## config.mk

```make
export PLATFORM = asap7
export DESIGN_NAME = ex_mem_stage_skid_flat
export DESIGN_NICKNAME = d
export VERILOG_FILES = /design/src/rtl/ex_mem_stage_skid_if.sv /design/src/rtl/ex_mem_stage_skid.sv /design/src/flat_wrapper.sv
export SDC_FILE = /design/constraint.sdc
export NUM_CORES = 1
export LEC_CHECK = 0
export ABC_CLOCK_PERIOD_IN_PS = 442
export BUFFER_PORTS_ARGS = -buffer_cell BUFx2_ASAP7_75t_R
export CAP_MARGIN = 15
export CORE_MARGIN = 3
export CORE_UTILIZATION = 52
export CORNER = WC
export CTS_CLUSTER_DIAMETER = 25
export CTS_CLUSTER_SIZE = 8
export DETAILED_ROUTE_END_ITERATION = 8
export GPL_TIMING_DRIVEN = 1
export PLACE_DENSITY = 0.81
export SLEW_MARGIN = 5
export SYNTH_ARGS = -nofsm -noshare
export SYNTH_HDL_FRONTEND = slang
export SYNTH_SLANG_ARGS = --single-unit
```

## constraint.sdc

```tcl
# times in ps, capacitances in fF
create_clock -name i_clk -period 442 [get_ports i_clk]
set_input_delay 22.1 -clock i_clk [delete_from_list [all_inputs] [get_ports i_clk]]
set_output_delay 22.1 -clock i_clk [all_outputs]
set_load 2 [all_outputs]
```

## src/rtl/ex_mem_stage_skid_if.sv

```systemverilog
// ============================================================================
//  Module   : ex_mem_stage_skid_if
//  Purpose  : Execute-to-memory handshake bundle for the elastic EX/MEM stage.
//  Revision : 1.0  initial release
// ============================================================================
`default_nettype none

interface ex_mem_stage_skid_if #(
    parameter int XLEN   = 2,
    parameter int NDATA  = 4,
    parameter int CTRL_W = 32
);
    localparam int LANE_W = 1 << (XLEN + 4);
    localparam int DATA_W = NDATA * LANE_W;

    logic              i_clk_en;
    logic              i_flush;
    logic              i_valid_e;
    logic              o_ready_e;
    logic [DATA_W-1:0] i_data_e;
    logic [CTRL_W-1:0] i_ctrl_e;
    logic [3:0]        i_exc_code_e;
    logic              o_valid_m;
    logic              i_ready_m;
    logic [DATA_W-1:0] o_data_m;
    logic [CTRL_W-1:0] o_ctrl_m;
    logic              o_exc_flush;
    logic [3:0]        o_exc_code_q;
    logic [1:0]        o_count;

    modport slave (
        input  i_clk_en, i_flush, i_valid_e, i_data_e, i_ctrl_e, i_exc_code_e, i_ready_m,
        output o_ready_e, o_valid_m, o_data_m, o_ctrl_m, o_exc_flush, o_exc_code_q, o_count
    );

    modport master (
        output i_clk_en, i_flush, i_valid_e, i_data_e, i_ctrl_e, i_exc_code_e, i_ready_m,
        input  o_ready_e, o_valid_m, o_data_m, o_ctrl_m, o_exc_flush, o_exc_code_q, o_count
    );
endinterface

`default_nettype wire

```

## src/rtl/ex_mem_stage_skid.sv

```systemverilog
// ============================================================================
//  Module   : ex_mem_stage_skid
//  Purpose  : Elastic EX/MEM register with 2-entry skid, flush and squash.
//  Revision : 1.0  initial release
// ============================================================================
`default_nettype none

module ex_mem_stage_skid #(
    parameter int XLEN   = 2,
    parameter int NDATA  = 4,
    parameter int CTRL_W = 32
) (
    input  wire logic          i_clk,
    input  wire logic          i_rst,
    ex_mem_stage_skid_if.slave bus
);
    localparam int       LANE_W   = 1 << (XLEN + 4);
    localparam int       DATA_W   = NDATA * LANE_W;
    localparam logic [3:0] EXC_NONE = 4'hF;

    typedef enum logic [1:0] {
        S_EMPTY = 2'd0,
        S_ONE   = 2'd1,
        S_FULL  = 2'd2
    } state_t;

    state_t            state_q;
    logic [DATA_W-1:0] head_data_q;
    logic [CTRL_W-1:0] head_ctrl_q;
    logic [DATA_W-1:0] skid_data_q;
    logic [CTRL_W-1:0] skid_ctrl_q;
    logic [3:0]        exc_code_q;

    logic w_ready;
    logic w_hs;
    logic w_squash;
    logic w_acc;
    logic w_pop;

    // Ready depends only on the skid slot, so memory back-pressure never reaches execute.
    assign w_ready  = (state_q != S_FULL);
    assign w_hs     = bus.i_clk_en & bus.i_valid_e & w_ready;
    assign w_squash = w_hs & ~bus.i_flush & (bus.i_exc_code_e != EXC_NONE);
    assign w_acc    = w_hs & ~bus.i_flush & (bus.i_exc_code_e == EXC_NONE);
    assign w_pop    = bus.i_clk_en & (state_q != S_EMPTY) & bus.i_ready_m;

    always_ff @(posedge i_clk) begin
        if (i_rst) begin
            state_q     <= S_EMPTY;
            head_data_q <= '0;
            head_ctrl_q <= '0;
            skid_data_q <= '0;
            skid_ctrl_q <= '0;
            exc_code_q  <= EXC_NONE;
        end else if (bus.i_clk_en) begin
            if (bus.i_flush) begin
                state_q     <= S_EMPTY;
                head_data_q <= '0;
                head_ctrl_q <= '0;
                skid_data_q <= '0;
                skid_ctrl_q <= '0;
            end else begin
                if (w_squash) begin
                    exc_code_q <= bus.i_exc_code_e;
                end
                // Empty entries are kept zeroed so the outputs read zero when invalid.
                case (state_q)
                    S_EMPTY: begin
                        if (w_acc) begin
                            head_data_q <= bus.i_data_e;
                            head_ctrl_q <= bus.i_ctrl_e;
                            state_q     <= S_ONE;
                        end
                    end
                    S_ONE: begin
                        if (w_acc && w_pop) begin
                            head_data_q <= bus.i_data_e;
                            head_ctrl_q <= bus.i_ctrl_e;
                        end else if (w_acc) begin
                            skid_data_q <= bus.i_data_e;
                            skid_ctrl_q <= bus.i_ctrl_e;
                            state_q     <= S_FULL;
                        end else if (w_pop) begin
                            head_data_q <= '0;
                            head_ctrl_q <= '0;
                            state_q     <= S_EMPTY;
                        end
                    end
                    S_FULL: begin
                        if (w_pop) begin
                            head_data_q <= skid_data_q;
                            head_ctrl_q <= skid_ctrl_q;
                            skid_data_q <= '0;
                            skid_ctrl_q <= '0;
                            state_q     <= S_ONE;
                        end
                    end
                    default: begin
                        state_q <= S_EMPTY;
                    end
                endcase
            end
        end
    end

    assign bus.o_ready_e    = w_ready;
    assign bus.o_valid_m    = (state_q != S_EMPTY);
    assign bus.o_data_m     = head_data_q;
    assign bus.o_ctrl_m     = head_ctrl_q;
    assign bus.o_exc_flush  = w_squash;
    assign bus.o_exc_code_q = exc_code_q;
    assign bus.o_count      = state_q;

endmodule

`default_nettype wire
```

## src/flat_wrapper.sv

```systemverilog
// flat-port wrapper written by rule: the top's interface ports become plain ports
module ex_mem_stage_skid_flat 
#(
    parameter int XLEN   = 2,
    parameter int NDATA  = 4,
    parameter int CTRL_W = 32
)
  (i_clk, i_rst, bus_i_clk_en, bus_i_flush, bus_i_valid_e, bus_i_data_e, bus_i_ctrl_e, bus_i_exc_code_e, bus_i_ready_m, bus_o_ready_e, bus_o_valid_m, bus_o_data_m, bus_o_ctrl_m, bus_o_exc_flush, bus_o_exc_code_q, bus_o_count);
  ex_mem_stage_skid_if #(.XLEN(XLEN), .NDATA(NDATA), .CTRL_W(CTRL_W)) bus_i ();
  input  wire logic i_clk;
  input  wire logic i_rst;
  input wire logic [$bits(bus_i.i_clk_en)-1:0] bus_i_clk_en;
  input wire logic [$bits(bus_i.i_flush)-1:0] bus_i_flush;
  input wire logic [$bits(bus_i.i_valid_e)-1:0] bus_i_valid_e;
  input wire logic [$bits(bus_i.i_data_e)-1:0] bus_i_data_e;
  input wire logic [$bits(bus_i.i_ctrl_e)-1:0] bus_i_ctrl_e;
  input wire logic [$bits(bus_i.i_exc_code_e)-1:0] bus_i_exc_code_e;
  input wire logic [$bits(bus_i.i_ready_m)-1:0] bus_i_ready_m;
  output wire logic [$bits(bus_i.o_ready_e)-1:0] bus_o_ready_e;
  output wire logic [$bits(bus_i.o_valid_m)-1:0] bus_o_valid_m;
  output wire logic [$bits(bus_i.o_data_m)-1:0] bus_o_data_m;
  output wire logic [$bits(bus_i.o_ctrl_m)-1:0] bus_o_ctrl_m;
  output wire logic [$bits(bus_i.o_exc_flush)-1:0] bus_o_exc_flush;
  output wire logic [$bits(bus_i.o_exc_code_q)-1:0] bus_o_exc_code_q;
  output wire logic [$bits(bus_i.o_count)-1:0] bus_o_count;
  assign bus_i.i_clk_en = bus_i_clk_en;
  assign bus_i.i_flush = bus_i_flush;
  assign bus_i.i_valid_e = bus_i_valid_e;
  assign bus_i.i_data_e = bus_i_data_e;
  assign bus_i.i_ctrl_e = bus_i_ctrl_e;
  assign bus_i.i_exc_code_e = bus_i_exc_code_e;
  assign bus_i.i_ready_m = bus_i_ready_m;
  assign bus_o_ready_e = bus_i.o_ready_e;
  assign bus_o_valid_m = bus_i.o_valid_m;
  assign bus_o_data_m = bus_i.o_data_m;
  assign bus_o_ctrl_m = bus_i.o_ctrl_m;
  assign bus_o_exc_flush = bus_i.o_exc_flush;
  assign bus_o_exc_code_q = bus_i.o_exc_code_q;
  assign bus_o_count = bus_i.o_count;
  ex_mem_stage_skid #(.XLEN(XLEN), .NDATA(NDATA), .CTRL_W(CTRL_W)) u_core (.i_clk(i_clk), .i_rst(i_rst), .bus(bus_i));
endmodule
```

# [After elaboration in Yosys (flattened, before gate mapping)]
# Index checks and enable logic that the tools add are counted.
[word_totals] reg_bits=582 inputBits=298 out_inout_bits=297 word_cells=62
[op_classes] n_eq_ne=12 n_mux=27 bitwise=8 reduce_logical=9
[op_table] op="two-way mux 256 bit" n=8
[op_table] op="one-hot mux 256 bit (3 select lines)" n=1
[op_table] op="one-hot mux 256 bit (2 select lines)" n=1
[op_table] op="two-way mux 32 bit" n=8
[op_table] op="one-hot mux 32 bit (3 select lines)" n=1
[op_table] op="one-hot mux 32 bit (2 select lines)" n=1
[op_table] op="two-way mux 2 bit" n=6
[op_table] op="AND reduction 5 bit" n=2
[op_table] op="inequality test 3 x 2 -> 1 bit, second input constant" n=3
[op_table] op="inequality test 4 x 2 -> 1 bit, second input constant" n=2
[op_table] op="inequality test 4 bit, second input constant" n=2
[op_table] op="bitwise AND 1 bit" n=7
[op_table] op="one-hot mux 2 bit (3 select lines)" n=1
[op_table] op="AND reduction 6 bit" n=1
[op_table] op="equality test 4 bit, second input constant" n=1
[op_table] op="nonzero test 4 bit" n=1
[op_table] op="inequality test 3 bit, second input constant" n=1
[op_table] op="AND reduction 3 bit" n=1
[op_table] op="nonzero test 3 bit" n=1
[op_table] op="equality test 2 x 1 -> 1 bit, second input constant" n=1
[op_table] op="equality test 2 bit, second input constant" n=1
[op_table] op="zero test 2 bit" n=1
[op_table] op="inequality test 2 bit, second input constant" n=1
[op_table] op="nonzero test 2 bit" n=1
[op_table] op="2 further kinds" n=2

# [Logic depth before layout (Yosys ltp)]
# Gate-level depths: netlist of run 1.
[depth] depth_word=8 mapped_depth=10 mapped_depth_nobuf=5

# [Worst setup path after synthesis of run 1]
# OpenSTA, ideal clock, no wires.
[synth_timing] kind="reg-to-reg" startpoint="reg u_core.state_q[0], in the netlist u_core.bus.o_count[0]" endpoint="reg u_core.head_ctrl_q[22], in the netlist u_core.bus.o_ctrl_m[22]" setup_time_ps=27.3 arrival_ps=442.0 required_time_ps=414.7 path_slack_ps=-27.3 path_stages_with_launch=11 path_buffers=5 period_less_slack_ps=469.3 cell_sequence="DFFHQNx1 > BUFx12f > INVx6 > OA211x2 > AO21x1 > BUFx6f > NAND2x2 > BUFx3 > BUFx3 > OA211x2 > BUFx3"
[synth_between] elab_chain_cells=8 word_cells_on_any_way=20 cone_classes="eq/ne (7); mux (3); bitwise (5); reduce/logical (5)"
[synth_lines] item="start, declared" line_no="ex_mem_stage_skid.sv:27" text="state_t state_q;"
[synth_lines] item="start signal, assigned" line_no="ex_mem_stage_skid.sv:49" text="state_q <= S_EMPTY;"
[synth_lines] item="start signal, assigned" line_no="ex_mem_stage_skid.sv:57" text="state_q <= S_EMPTY;"
[synth_lines] item="start signal, assigned" line_no="ex_mem_stage_skid.sv:72" text="state_q <= S_ONE;"
[synth_lines] item="inequality test 2 bit" line_no="ex_mem_stage_skid.sv:41" text="assign w_ready = (state_q != S_FULL);"
[synth_lines] item="bitwise AND 1 bit" line_no="ex_mem_stage_skid.sv:42" text="assign w_hs = bus.i_clk_en & bus.i_valid_e & w_ready;"
[synth_lines] item="bitwise AND 1 bit (2 in a row)" line_no="ex_mem_stage_skid.sv:44" text="assign w_acc = w_hs & ~bus.i_flush & (bus.i_exc_code_e == EXC_NONE);"
[synth_lines] item="logical AND 1 bit" line_no="ex_mem_stage_skid.sv:76" text="if (w_acc && w_pop) begin"
[synth_lines] item="two-way mux 32 bit" line_no="ex_mem_stage_skid.sv:76"
[synth_lines] item="one-hot mux 32 bit (3 select lines)" line_no="ex_mem_stage_skid.sv:67" text="case (state_q)"
[synth_lines] item="two-way mux 32 bit" line_no="ex_mem_stage_skid.sv:56" text="if (bus.i_flush) begin"
[synth_lines] item="end signal, assigned" line_no="ex_mem_stage_skid.sv:71" text="head_ctrl_q <= bus.i_ctrl_e;"
[synth_lines] item="end signal, assigned" line_no="ex_mem_stage_skid.sv:78" text="head_ctrl_q <= bus.i_ctrl_e;"
[synth_lines] item="end signal, assigned" line_no="ex_mem_stage_skid.sv:92" text="head_ctrl_q <= skid_ctrl_q;"
[synth_lines] item="end, declared" line_no="ex_mem_stage_skid.sv:29" text="logic [CTRL_W-1:0] head_ctrl_q;"
# Several ways; a longest one is shown, not always the timed one.
# A chain may end at the register's enable or synchronous reset.

# [Worst setup path in the final report of run 1]
[layout_timing] startpoint="reg u_core.state_q[1], in the netlist u_core.bus.o_count[1]" endpoint="reg u_core.head_data_q[8], in the netlist u_core.bus.o_data_m[8]"
[layout_between] elab_chain_cells=8 word_cells_on_any_way=20 cone_classes="eq/ne (7); mux (3); bitwise (5); reduce/logical (5)"
[layout_lines] item="inequality test 2 bit" line_no="ex_mem_stage_skid.sv:41"
[layout_lines] item="bitwise AND 1 bit" line_no="ex_mem_stage_skid.sv:42"
[layout_lines] item="bitwise AND 1 bit (2 in a row)" line_no="ex_mem_stage_skid.sv:44"
[layout_lines] item="logical AND 1 bit" line_no="ex_mem_stage_skid.sv:76"
[layout_lines] item="two-way mux 256 bit" line_no="ex_mem_stage_skid.sv:76"
[layout_lines] item="one-hot mux 256 bit (3 select lines)" line_no="ex_mem_stage_skid.sv:67"
[layout_lines] item="two-way mux 256 bit" line_no="ex_mem_stage_skid.sv:56"
[layout_lines] item="end signal, assigned" line_no="ex_mem_stage_skid.sv:70" text="head_data_q <= bus.i_data_e;"
[layout_lines] item="end signal, assigned" line_no="ex_mem_stage_skid.sv:77" text="head_data_q <= bus.i_data_e;"
[layout_lines] item="end signal, assigned" line_no="ex_mem_stage_skid.sv:91" text="head_data_q <= skid_data_q;"
[layout_lines] item="end, declared" line_no="ex_mem_stage_skid.sv:28" text="logic [DATA_W-1:0] head_data_q;"
# Several ways; a longest one is shown, not always the timed one.

==> metrics.txt, run 1 <==
status=finished, violations left; M3 routed WL=7.44 mm; Setup Viol. Count Final=around 580; Net Sw Power=0.948 mW; CP startpoint kind=register; fin crit share=1.10; gr usage total=0.137; DIE AREA=1270 um2; reg-to-reg endpoint=u_core.bus.o_data_m[8]$_SDFFE_PP0P_; HPWL Detailed=9.60 mm; vias per cell=8.28; Clock Power Share=0.422; Comb power frac=0.201; relative slew slack=0.151; f_max=2.07 GHz; Hold Crit Depth=6; R2R depth=9; GR Overflow Total=0; ys flop type=DFFHQNx1; Cell Pwr Density=6300 nW/um2; worst reg2reg setup slack=-42 ps; clock-pin slew on the worst setup and hold paths=16 ps; CTS sink cnt=just under 600; PortBufs=594; RSZ-0062 raised after global routing=yes; Hold Vio Cnt, Final=0; core area=between 800 and 900 um2; CP Capture Type=register; Syn Nets=4,265; Setup Crit Path Kind=reg2reg; Netlist Area Pre-Place=457 um2; Arr. time, crit path=a little over 600 ps; number of global-route vias before repair=38,595; Wirelength per Cell=~3 um; Fill cells=3,298; Worst-Skew Late Latency=roughly 150 ps; largest cells by area after synthesis=DFFHQNx1, AO21x1, AO32x1; row count=108; skew final=roughly 19 ps; drc violations=0; Longest Clk Path Bufs=3; P&R area growth vs syn=25.8%; Seq/Total Area, Yosys=0.371; IO Count=about 600; WL final=15.7 mm; biggest area consumer among synthesized cells=DFFHQNx1; ANT nets after route=0; maximum capacitance violations=0; fraction of registers with async set/reset=0; placed inst area=476 um2; failing checks=setup timing; Starting DRT DRC Count=1,634; Nets=5,306; Max VDD drop=3.31 mV; fin area=575 um2; fin util=0.667; routability cong.=0.602; P_int=2.67 mW; Synth cell types=27; Switching Fraction=0.262; DR WL M4=roughly 3 mm; reg2reg start=u_core.bus.o_count[1]$_SDFFE_PP0P_; setup ws final=-42.1 ps; DR pass1 iterations=5; area share of the largest cell type after synthesis=0.371; worst hold start=bus_i_data_e[127]; Mean Syn Cell Area=roughly 0.12 um2; Multi-input gate area=between 200 and 250 um2; most common cell in the synthesized netlist=INVx1; first-pass GRT wire length=22.5 mm; Tmin final=just under 500 ps; Worst Path Required=572 ps; most frequent cells after synthesis=INVx1, AO21x1, DFFHQNx1; clk root buf=BUFx8; detailed-routing wirelength on M2=around 4.2 mm; Worst Hold End=u_core.skid_data_q[127]$_SDFFE_PP0P_; CTS H-tree lvls=3; via count=43,765; HP Class=in2reg; top sig layer=M6; Starting Density=0.530; Crit Path Max Fanout=29; Sequential Area=approximately 170 um2; share of cells above drive strength 1=0.417; pins over their slew limit=0; largest net degree at the start of global routing=62; FF+latch count, synth=582; leakage=~7500 nW; Num CTS Buffers=82; DIE WIDTH=35.7 um; Mapped Cells=roughly 4,000; CTS tree=done; die height=between 30 and 40 um; Worst-Margin Slew=272 ps; YS warnings=1; number of antenna repair diodes=0; register share of total power=0.377; Pwr Total=3.62 mW
## cells in the final DEF (no fill, tap or decap), types with 23 or more instances in the layout
master / count
AND3x1: 290
AO21x1: 582
DFFHQNx1: 582
BUFx6f: 84
AND4x1: 290
BUFx3: 43
BUFx5: 23
AO32x1: 289
INVx1: 584
OA211x2: 289
BUFx12f: 50
NOR2x1: 290
BUFx2: 1476
BUFx16f: 75
## power by group through the flow
stage          logic (mW)  clock network, mW  registers (mW)
6_report            0.730               1.53            1.36
2_1_floorplan       0.479                  0            1.39
5_1_grt             0.752               1.57            1.37
3_5_place_dp        0.572                  0            1.39
4_1_cts             0.693               1.52            1.36
3_3_place_gp        0.569                  0            1.39
## metal layers
layer	vias to the layer above	global-route usage
M1	15586	-
M2	21936	0.272
M3	5413	0.277
M4	819	0.0691
M5	11	0.0522
M6	0	0
M7	-	0
## logic make-up after synthesis
group,synth area share
adder cells (fa/ha/maj),0.000287
flip-flops,0.371
buffers and inverters,0.187
AO/OA/AOI/OAI,0.260
AND/OR/NAND/NOR,0.182
## critical path: stages, from the launching register on
cell      delay [ps]
DFFHQNx1          79
BUFx3             38
BUFx6f            28
NAND2x2           15
OR2x2             38
AO21x2            50
BUFx16f           48
BUFx4f            59
AO21x1            42
OA211x2           56
## worst max path at each step
stage                                                  start                                    to  slack, ps
after floorplan           u_core.bus.o_count[0]$_SDFFE_PP0P_   u_core.bus.o_ctrl_m[0]$_SDFFE_PP0P_        -19
after global placement    u_core.bus.o_count[0]$_SDFFE_PP0P_   u_core.bus.o_ctrl_m[5]$_SDFFE_PP0P_        -21
after detailed placement  u_core.bus.o_count[0]$_SDFFE_PP0P_  u_core.skid_data_q[212]$_SDFFE_PP0P_        -25
after CTS                 u_core.bus.o_count[0]$_SDFFE_PP0P_                       bus_o_exc_flush        -33
after global routing      u_core.bus.o_count[0]$_SDFFE_PP0P_  u_core.skid_data_q[227]$_SDFFE_PP0P_        -48
final                     u_core.bus.o_count[1]$_SDFFE_PP0P_   u_core.bus.o_data_m[8]$_SDFFE_PP0P_        -42
## registers in the layout (all words and copies together) (netlist names)
register and cells:
u_core.bus.o_data_m 256, u_core.skid_ctrl_q 32, u_core.skid_data_q 256, u_core.bus.o_exc_code_q 4, u_core.bus.o_count 2, u_core.bus.o_ctrl_m 32
## layout make-up
type	count	area share
Clock buffer	83	0.0436
Clock inverter	7	0.00400
Inverter	587	0.0450
Multi-Input combinational cell	2062	0.352
Sequential cell	582	0.295
Tap cell	271	0.0137
Timing Repair Buffer	1693	0.247
## what timing repair did
| action | CTS | global route |
|---|---|---|
| cloned | 7 | 9 |
| pin swaps | 2 | 5 |
| hold buffers | 830 | 1 |
| resized for setup | 99 | 71 |
| setup endpoints to repair | 576 | 579 |
| setup buffers | 3 | 3 |
| hold endpoints to repair | 582 | 1 |
## per-stage QoR
stage          worst slack (ps)  hold slack [ps]  cells  TNS [ps]
6_report                  -42.1             9.44   5285    -13842
4_1_cts                   -33.3           0.0600   5270    -13191
3_3_place_gp              -20.9             95.2   4340     -6096
5_1_grt                   -47.5            0.718   5285    -20135
3_5_place_dp              -25.4             94.2   4340     -7536
2_1_floorplan             -19.4             55.5   3967     -3991
No activity file was read; power rests on OpenSTA's default activity.
==> run 2, diff against run 1 <==
--- a/config.mk
+++ b/config.mk
@@ -8,6 +8,7 @@
 export ABC_CLOCK_PERIOD_IN_PS = 442
 export BUFFER_PORTS_ARGS = -buffer_cell BUFx2_ASAP7_75t_R
 export CAP_MARGIN = 15
+export CORE_ASPECT_RATIO = 0.7
 export CORE_MARGIN = 3
 export CORE_UTILIZATION = 52
 export CORNER = WC
==> metrics.txt, run 2 (synthesis results as in run 1) <==
status=finished, violations left; failing checks=slew limit, setup timing; clock-pin slew on the worst setup and hold paths=15 ps (about the same); f_max=2.04 GHz (-1.2%); ordered list of cells on the worst path=BUFx6f > BUFx6f > NAND2x2 > AND3x4 > AO21x2 > BUFx6f > BUFx12f > BUFx12f > AO32x1 > OA211x2; WP buf/inv=5 (+1); P&R area growth vs syn=28.6%; Hold Vio Cnt, Final=0 (unchanged); share of cells above drive strength 1=0.430 (+0.0135); CTS tree=done; drc violations=0 (unchanged); Starting Density=0.532 (+0.00210); GR Overflow Total=0 (unchanged); number of global-route vias before repair=39,671 (+2.8%); Crit Path Max Fanout=8 (-72%); gr usage total=0.144 (+0.00673); fin crit share=1.11 (+0.0136); PortBufs=594 (unchanged); row count=90 (-17%); number of antenna repair diodes=0 (unchanged); DIE WIDTH=41.4 um (+16%); Pwr Total=3.66 mW (+1.0%); final hold slack=9.18 ps (-0.263 ps); largest net degree at the start of global routing=71 (+15%); Wirelength per Cell=3.10 um (+4.5%); Max VDD drop=4.23 mV (+28%); detailed-routing wirelength on M2=4.32 mm (+2.1%); most frequent cells in the layout=BUFx2, INVx1, AO21x1, DFFHQNx1; vias per cell=8.41 (+1.5%); Worst Path Required=564 ps (-8 ps); core area=859 um2 (-0.40%); Crit path largest cell delay=78 ps (about the same); Num CTS Buffers=82 (unchanged); WL final=16.6 mm (+5.9%); Starting DRT DRC Count=1,641 (+0.43%); Longest Clk Path Bufs=3 (unchanged); HP Class=in2reg; M3 routed WL=7.74 mm (+4.1%); pins over their slew limit=20 (+20); first-pass GRT wire length=23.4 mm (+4.2%); Arr. time, crit path=612 ps (-2 ps); skew final=16.2 ps (-3.28 ps); die height=30.8 um (-14%); maximum capacitance violations=0 (unchanged); most common cell after layout, fill and taps aside=BUFx2; IO Count=595 (unchanged); Nets=5,418 (+2.1%); Tmin final=490 ps (+6.01 ps); DR WL M4=2.86 mm (-5.1%); Cell Pwr Density=6220 nW/um2 (-1.2%); Setup Viol. Count Final=578 (-0.17%); via count=44,995 (+2.8%); CTS sink cnt=582 (unchanged); ANT nets after route=0 (unchanged); CP startpoint kind=register; HPWL Detailed=9.94 mm (+3.6%); critical path's slowest cell=DFFHQNx1; CTS H-tree lvls=3 (unchanged); routability cong.=0.582 (-3.2%); setup ws final=-48.1 ps (-6.01 ps); DR pass1 iterations=6 (+1); Fill cells=3,166 (-4.0%); clk root buf=BUFx8; Worst-Margin Slew=332 ps (+60.6 ps); Worst-Skew Late Latency=156 ps (+5 ps); CP delay by family, top=buffers and inverters; RSZ-0062 raised after global routing=yes; relative slew slack=-0.0382 (-0.189); post-place setup slack=-27.5 ps (-2.12 ps); DIE AREA=1280 um2 (+0.45%); Setup Crit Path Kind=reg2reg; leakage=7930 nW (+5.1%); critical path's most frequent cell=BUFx6f; setup TNS=-17,232 ps (-3390 ps); CP Capture Type=register
-- run 2: cell types whose count changed in the layout (fill, tap and decap cells not counted), sizes merged --
cell	delta
BUF	+112
-- run 2: through the flow --
step,utilization,std cells,area [um2]
after floorplan,-,3967,459
after global placement,0.558,4334,479
after detailed placement,0.558,4334,479
after CTS,0.675,5339,581
after global routing,0.684,5352,588
final,0.684,5352,588
-- run 2: path summary, 6_finish.rpt --
check | cells past startpoint | startpoint | end | slack (ps)
max | 10 | u_core.bus.o_count[0]$_SDFFE_PP0P_ | u_core.bus.o_data_m[34]$_SDFFE_PP0P_ | -48
min | 5 | bus_i_clk_en | u_core.bus.o_count[1]$_SDFFE_PP0P_ | 9
max reg2reg | 10 | u_core.bus.o_count[0]$_SDFFE_PP0P_ | u_core.bus.o_data_m[34]$_SDFFE_PP0P_ | -48
min reg2reg | 2 | u_core.bus.o_exc_code_q[0]$_SDFFE_PP1P_ | u_core.bus.o_exc_code_q[0]$_SDFFE_PP1P_ | 108
-- run 2: metal layers --
metal / vias up / GRT usage / share of wire
M2: 22349 / 0.280 / 0.26
M6: 8 / 0.000286 / 0.00078
M7: - / 0.00151 / 0.00096
M4: 1143 / 0.0567 / 0.17
M3: 5667 / 0.287 / 0.47
M1: 15808 / - / -
M5: 20 / 0.0813 / 0.10
-- run 2: area by class of cell --
class / instances / area (um2) / area share
Inverter: 587 / 25.9 / 0.0440
Tap cell: 226 / 6.59 / 0.0112
Multi-Input combinational cell: 2062 / 203 / 0.344
Clock buffer: 83 / 25.1 / 0.0427
Clock inverter: 7 / 2.30 / 0.00392
Sequential cell: 582 / 170 / 0.289
Timing Repair Buffer: 1805 / 156 / 0.265
-- run 2: repair_timing --
action	CTS	global route
resized for setup	123	105
hold endpoints to repair	582	1
pin swaps	22	89
setup endpoints to repair	579	582
gates cloned	19	11
hold buffers	880	1
setup buffers	17	3
-- run 2: worst register-to-register path, stage by stage, from the launching register on --
cell	delay (ps)
DFFHQNx1	78
BUFx6f	40
BUFx6f	29
NAND2x2	19
AND3x4	47
AO21x2	39
BUFx6f	37
BUFx12f	40
BUFx12f	45
AO32x1	42
OA211x2	44
-- run 2: power breakdown --
group	internal (mW)	leakage [nW]	switching (mW)
Sequential	1.33	1550	0.0293
Clock	0.963	580	0.575
Combinational	0.388	5800	0.363
Total	2.69	7930	0.967
==> run 3, diff against run 2 <==
--- a/config.mk
+++ b/config.mk
@@ -8,15 +8,15 @@
 export ABC_CLOCK_PERIOD_IN_PS = 442
 export BUFFER_PORTS_ARGS = -buffer_cell BUFx2_ASAP7_75t_R
 export CAP_MARGIN = 15
-export CORE_ASPECT_RATIO = 0.7
 export CORE_MARGIN = 3
-export CORE_UTILIZATION = 52
+export CORE_UTILIZATION = 53
 export CORNER = WC
+export CTS_BUF_LIST = BUFx8_ASAP7_75t_R
 export CTS_CLUSTER_DIAMETER = 25
 export CTS_CLUSTER_SIZE = 8
 export DETAILED_ROUTE_END_ITERATION = 8
 export GPL_TIMING_DRIVEN = 1
-export PLACE_DENSITY = 0.81
+export PLACE_DENSITY = 0.82
 export SLEW_MARGIN = 5
 export SYNTH_ARGS = -nofsm -noshare
 export SYNTH_HDL_FRONTEND = slang
==> metrics.txt, run 3 (synthesis results as in run 1) <==
status=finished, violations left; failing checks=setup timing; Tmin final=486 ps (-4.25 ps); fin crit share=1.10 (-0.00961); detailed-routing wirelength on M2=4.20 mm (-2.7%); most frequent cells in the layout=BUFx2, INVx1, AO21x1, DFFHQNx1; GR Overflow Total=0 (unchanged); fin area=548 um2 (-6.9%); Setup Crit Path Kind=reg2reg; Arr. time, crit path=604 ps (-8 ps); Cell Pwr Density=5480 nW/um2 (-12%); CTS tree=done; HP Class=in2reg; Final Non-Filler Cells=5,041 (-5.8%); number of antenna repair diodes=0 (unchanged); HPWL Detailed=9.54 mm (-4.0%); ANT nets after route=0 (unchanged); pins over their slew limit=0 (-100%); relative slew slack=0.262 (+0.300); largest net degree at the start of global routing=63 (-11%); Crit Path Max Fanout=35 (+27); clk root buf=BUFx8; Hold Vio Cnt, Final=0 (unchanged); die height=35.4 um (+15%); vias per cell=8.27 (-1.6%); Nets=5,065 (-6.5%); number of global-route vias before repair=36,411 (-8.2%); setup TNS=-18,088 ps (-856 ps); Fill cells=3,598 (+14%); clock-pin slew on the worst setup and hold paths=22 ps (+6 ps); Starting DRT DRC Count=1,312 (-20%); most common cell after layout, fill and taps aside=BUFx2; M3 routed WL=6.55 mm (-15%); DR pass1 iterations=4 (-2); Starting Density=0.540 (+0.00777); Worst-Skew Late Latency=133 ps (-24 ps); CP Capture Type=register; WL final=14.4 mm (-13%); leakage=7100 nW (-10%); core area=847 um2 (-1.4%); Wirelength per Cell=2.86 um (-7.8%); Longest Clk Path Bufs=3 (unchanged); Setup Viol. Count Final=579 (+0.17%); final hold slack=9.29 ps (+0.117 ps); RSZ-0062 raised after global routing=yes; maximum capacitance violations=0 (unchanged); P&R area growth vs syn=19.8%; Max VDD drop=2.49 mV (-41%); CTS sink cnt=582 (unchanged); Placed Cells=4,338 (+0.092%); Worst Path Required=560 ps (-4 ps); row count=107 (+19%); first-pass GRT wire length=21.1 mm (-9.8%); routability cong.=0.600 (+3.1%); CTS H-tree lvls=3 (unchanged); DIE WIDTH=35.4 um (-15%); PortBufs=594 (unchanged); share of cells above drive strength 1=0.387 (-0.0430); placed inst area=477 um2 (-0.49%); setup ws final=-43.9 ps (+4.25 ps); via count=41,710 (-7.3%); DIE AREA=1250 um2 (-2.0%); IO Count=595 (unchanged); gr usage total=0.129 (-0.0148); DR WL M4=2.80 mm (-2.2%); Num CTS Buffers=82 (unchanged); skew final=10.6 ps (-5.62 ps); drc violations=0 (unchanged); Worst-Margin Slew=236 ps (-96.0 ps); f_max=2.06 GHz (+0.87%); CP startpoint kind=register
## run 3: cell count changes in the layout (fill, tap and decap cells not counted), moves of 2 or more
cell,change
BUFx3,-8
BUFx2,-310
BUFx8,+77
CKINVDCx16,-3
BUFx16f,-73
BUFx4f,-6
BUFx12f,-12
INVx8,-3
BUFx6f,-18
AND3x4,-2
BUFx10,+2
INVx4,+4
## run 3: worst max-delay path: stages (launching register included)
cell      delay [ps]
DFFHQNx1          79
BUFx6f            33
BUFx6f            27
INVx8             10
OA211x2           56
AO21x2            53
BUFx3             46
BUFx10            46
AO21x1            47
OA211x2           55
## run 3: through the flow
stage | power, mW | setup WS, ps | utilization
global route | 3.07 | -51.5 | 0.646
CTS | 2.97 | -29.3 | 0.642
detailed placement | 1.97 | -27.5 | 0.563
finish | 3.00 | -43.9 | 0.646
global placement | 1.96 | -22.2 | 0.563
floorplan | 1.87 | -19.4 | -
## run 3: final cells by class
class | instances | area, um2 | share of cell area
Clock inverter | 4 | 0.350 | 0.000639
Tap cell | 268 | 7.81 | 0.0143
Timing Repair Buffer | 1452 | 127 | 0.231
Multi-Input combinational cell | 2062 | 202 | 0.369
Sequential cell | 582 | 170 | 0.310
Clock buffer | 86 | 15.0 | 0.0275
Inverter | 587 | 25.9 | 0.0472
## run 3: final timing paths
| check | cells past startpoint | to | slack [ps] | start |
|---|---|---|---|---|
| max | 9 | u_core.bus.o_data_m[145]$_SDFFE_PP0P_ | -44 | u_core.bus.o_count[0]$_SDFFE_PP0P_ |
| min | 4 | u_core.skid_data_q[209]$_SDFFE_PP0P_ | 9 | i_rst |
| max reg2reg | 9 | u_core.bus.o_data_m[145]$_SDFFE_PP0P_ | -44 | u_core.bus.o_count[0]$_SDFFE_PP0P_ |
| min reg2reg | 2 | u_core.bus.o_exc_code_q[0]$_SDFFE_PP1P_ | 107 | u_core.bus.o_exc_code_q[0]$_SDFFE_PP1P_ |
## run 3: power by group
group	internal, mW	switching [mW]	total, mW
registers	1.33	0.0274	1.35
clock network	0.517	0.437	0.953
logic	0.352	0.336	0.693
total	2.19	0.800	3.00
## run 3: layer usage
layer / vias up / GRT usage / part of all wire
M7: - / 0.000705 / 0.00062
M6: 4 / 0 / 0.00055
M5: 12 / 0.0465 / 0.060
M4: 627 / 0.0633 / 0.19
M3: 4877 / 0.249 / 0.45
M2: 21087 / 0.274 / 0.29
M1: 15103 / - / -
## run 3: timing repair
action | in CTS | in global routing
endpoints found under the setup margin | 577 | 579
endpoints found under the hold margin | 581 | 1
setup buffers | 8 | 4
pin swaps | 3 | 24
cloned | 4 | 6
gates resized for setup | 130 | 36
hold buffers | 590 | 1
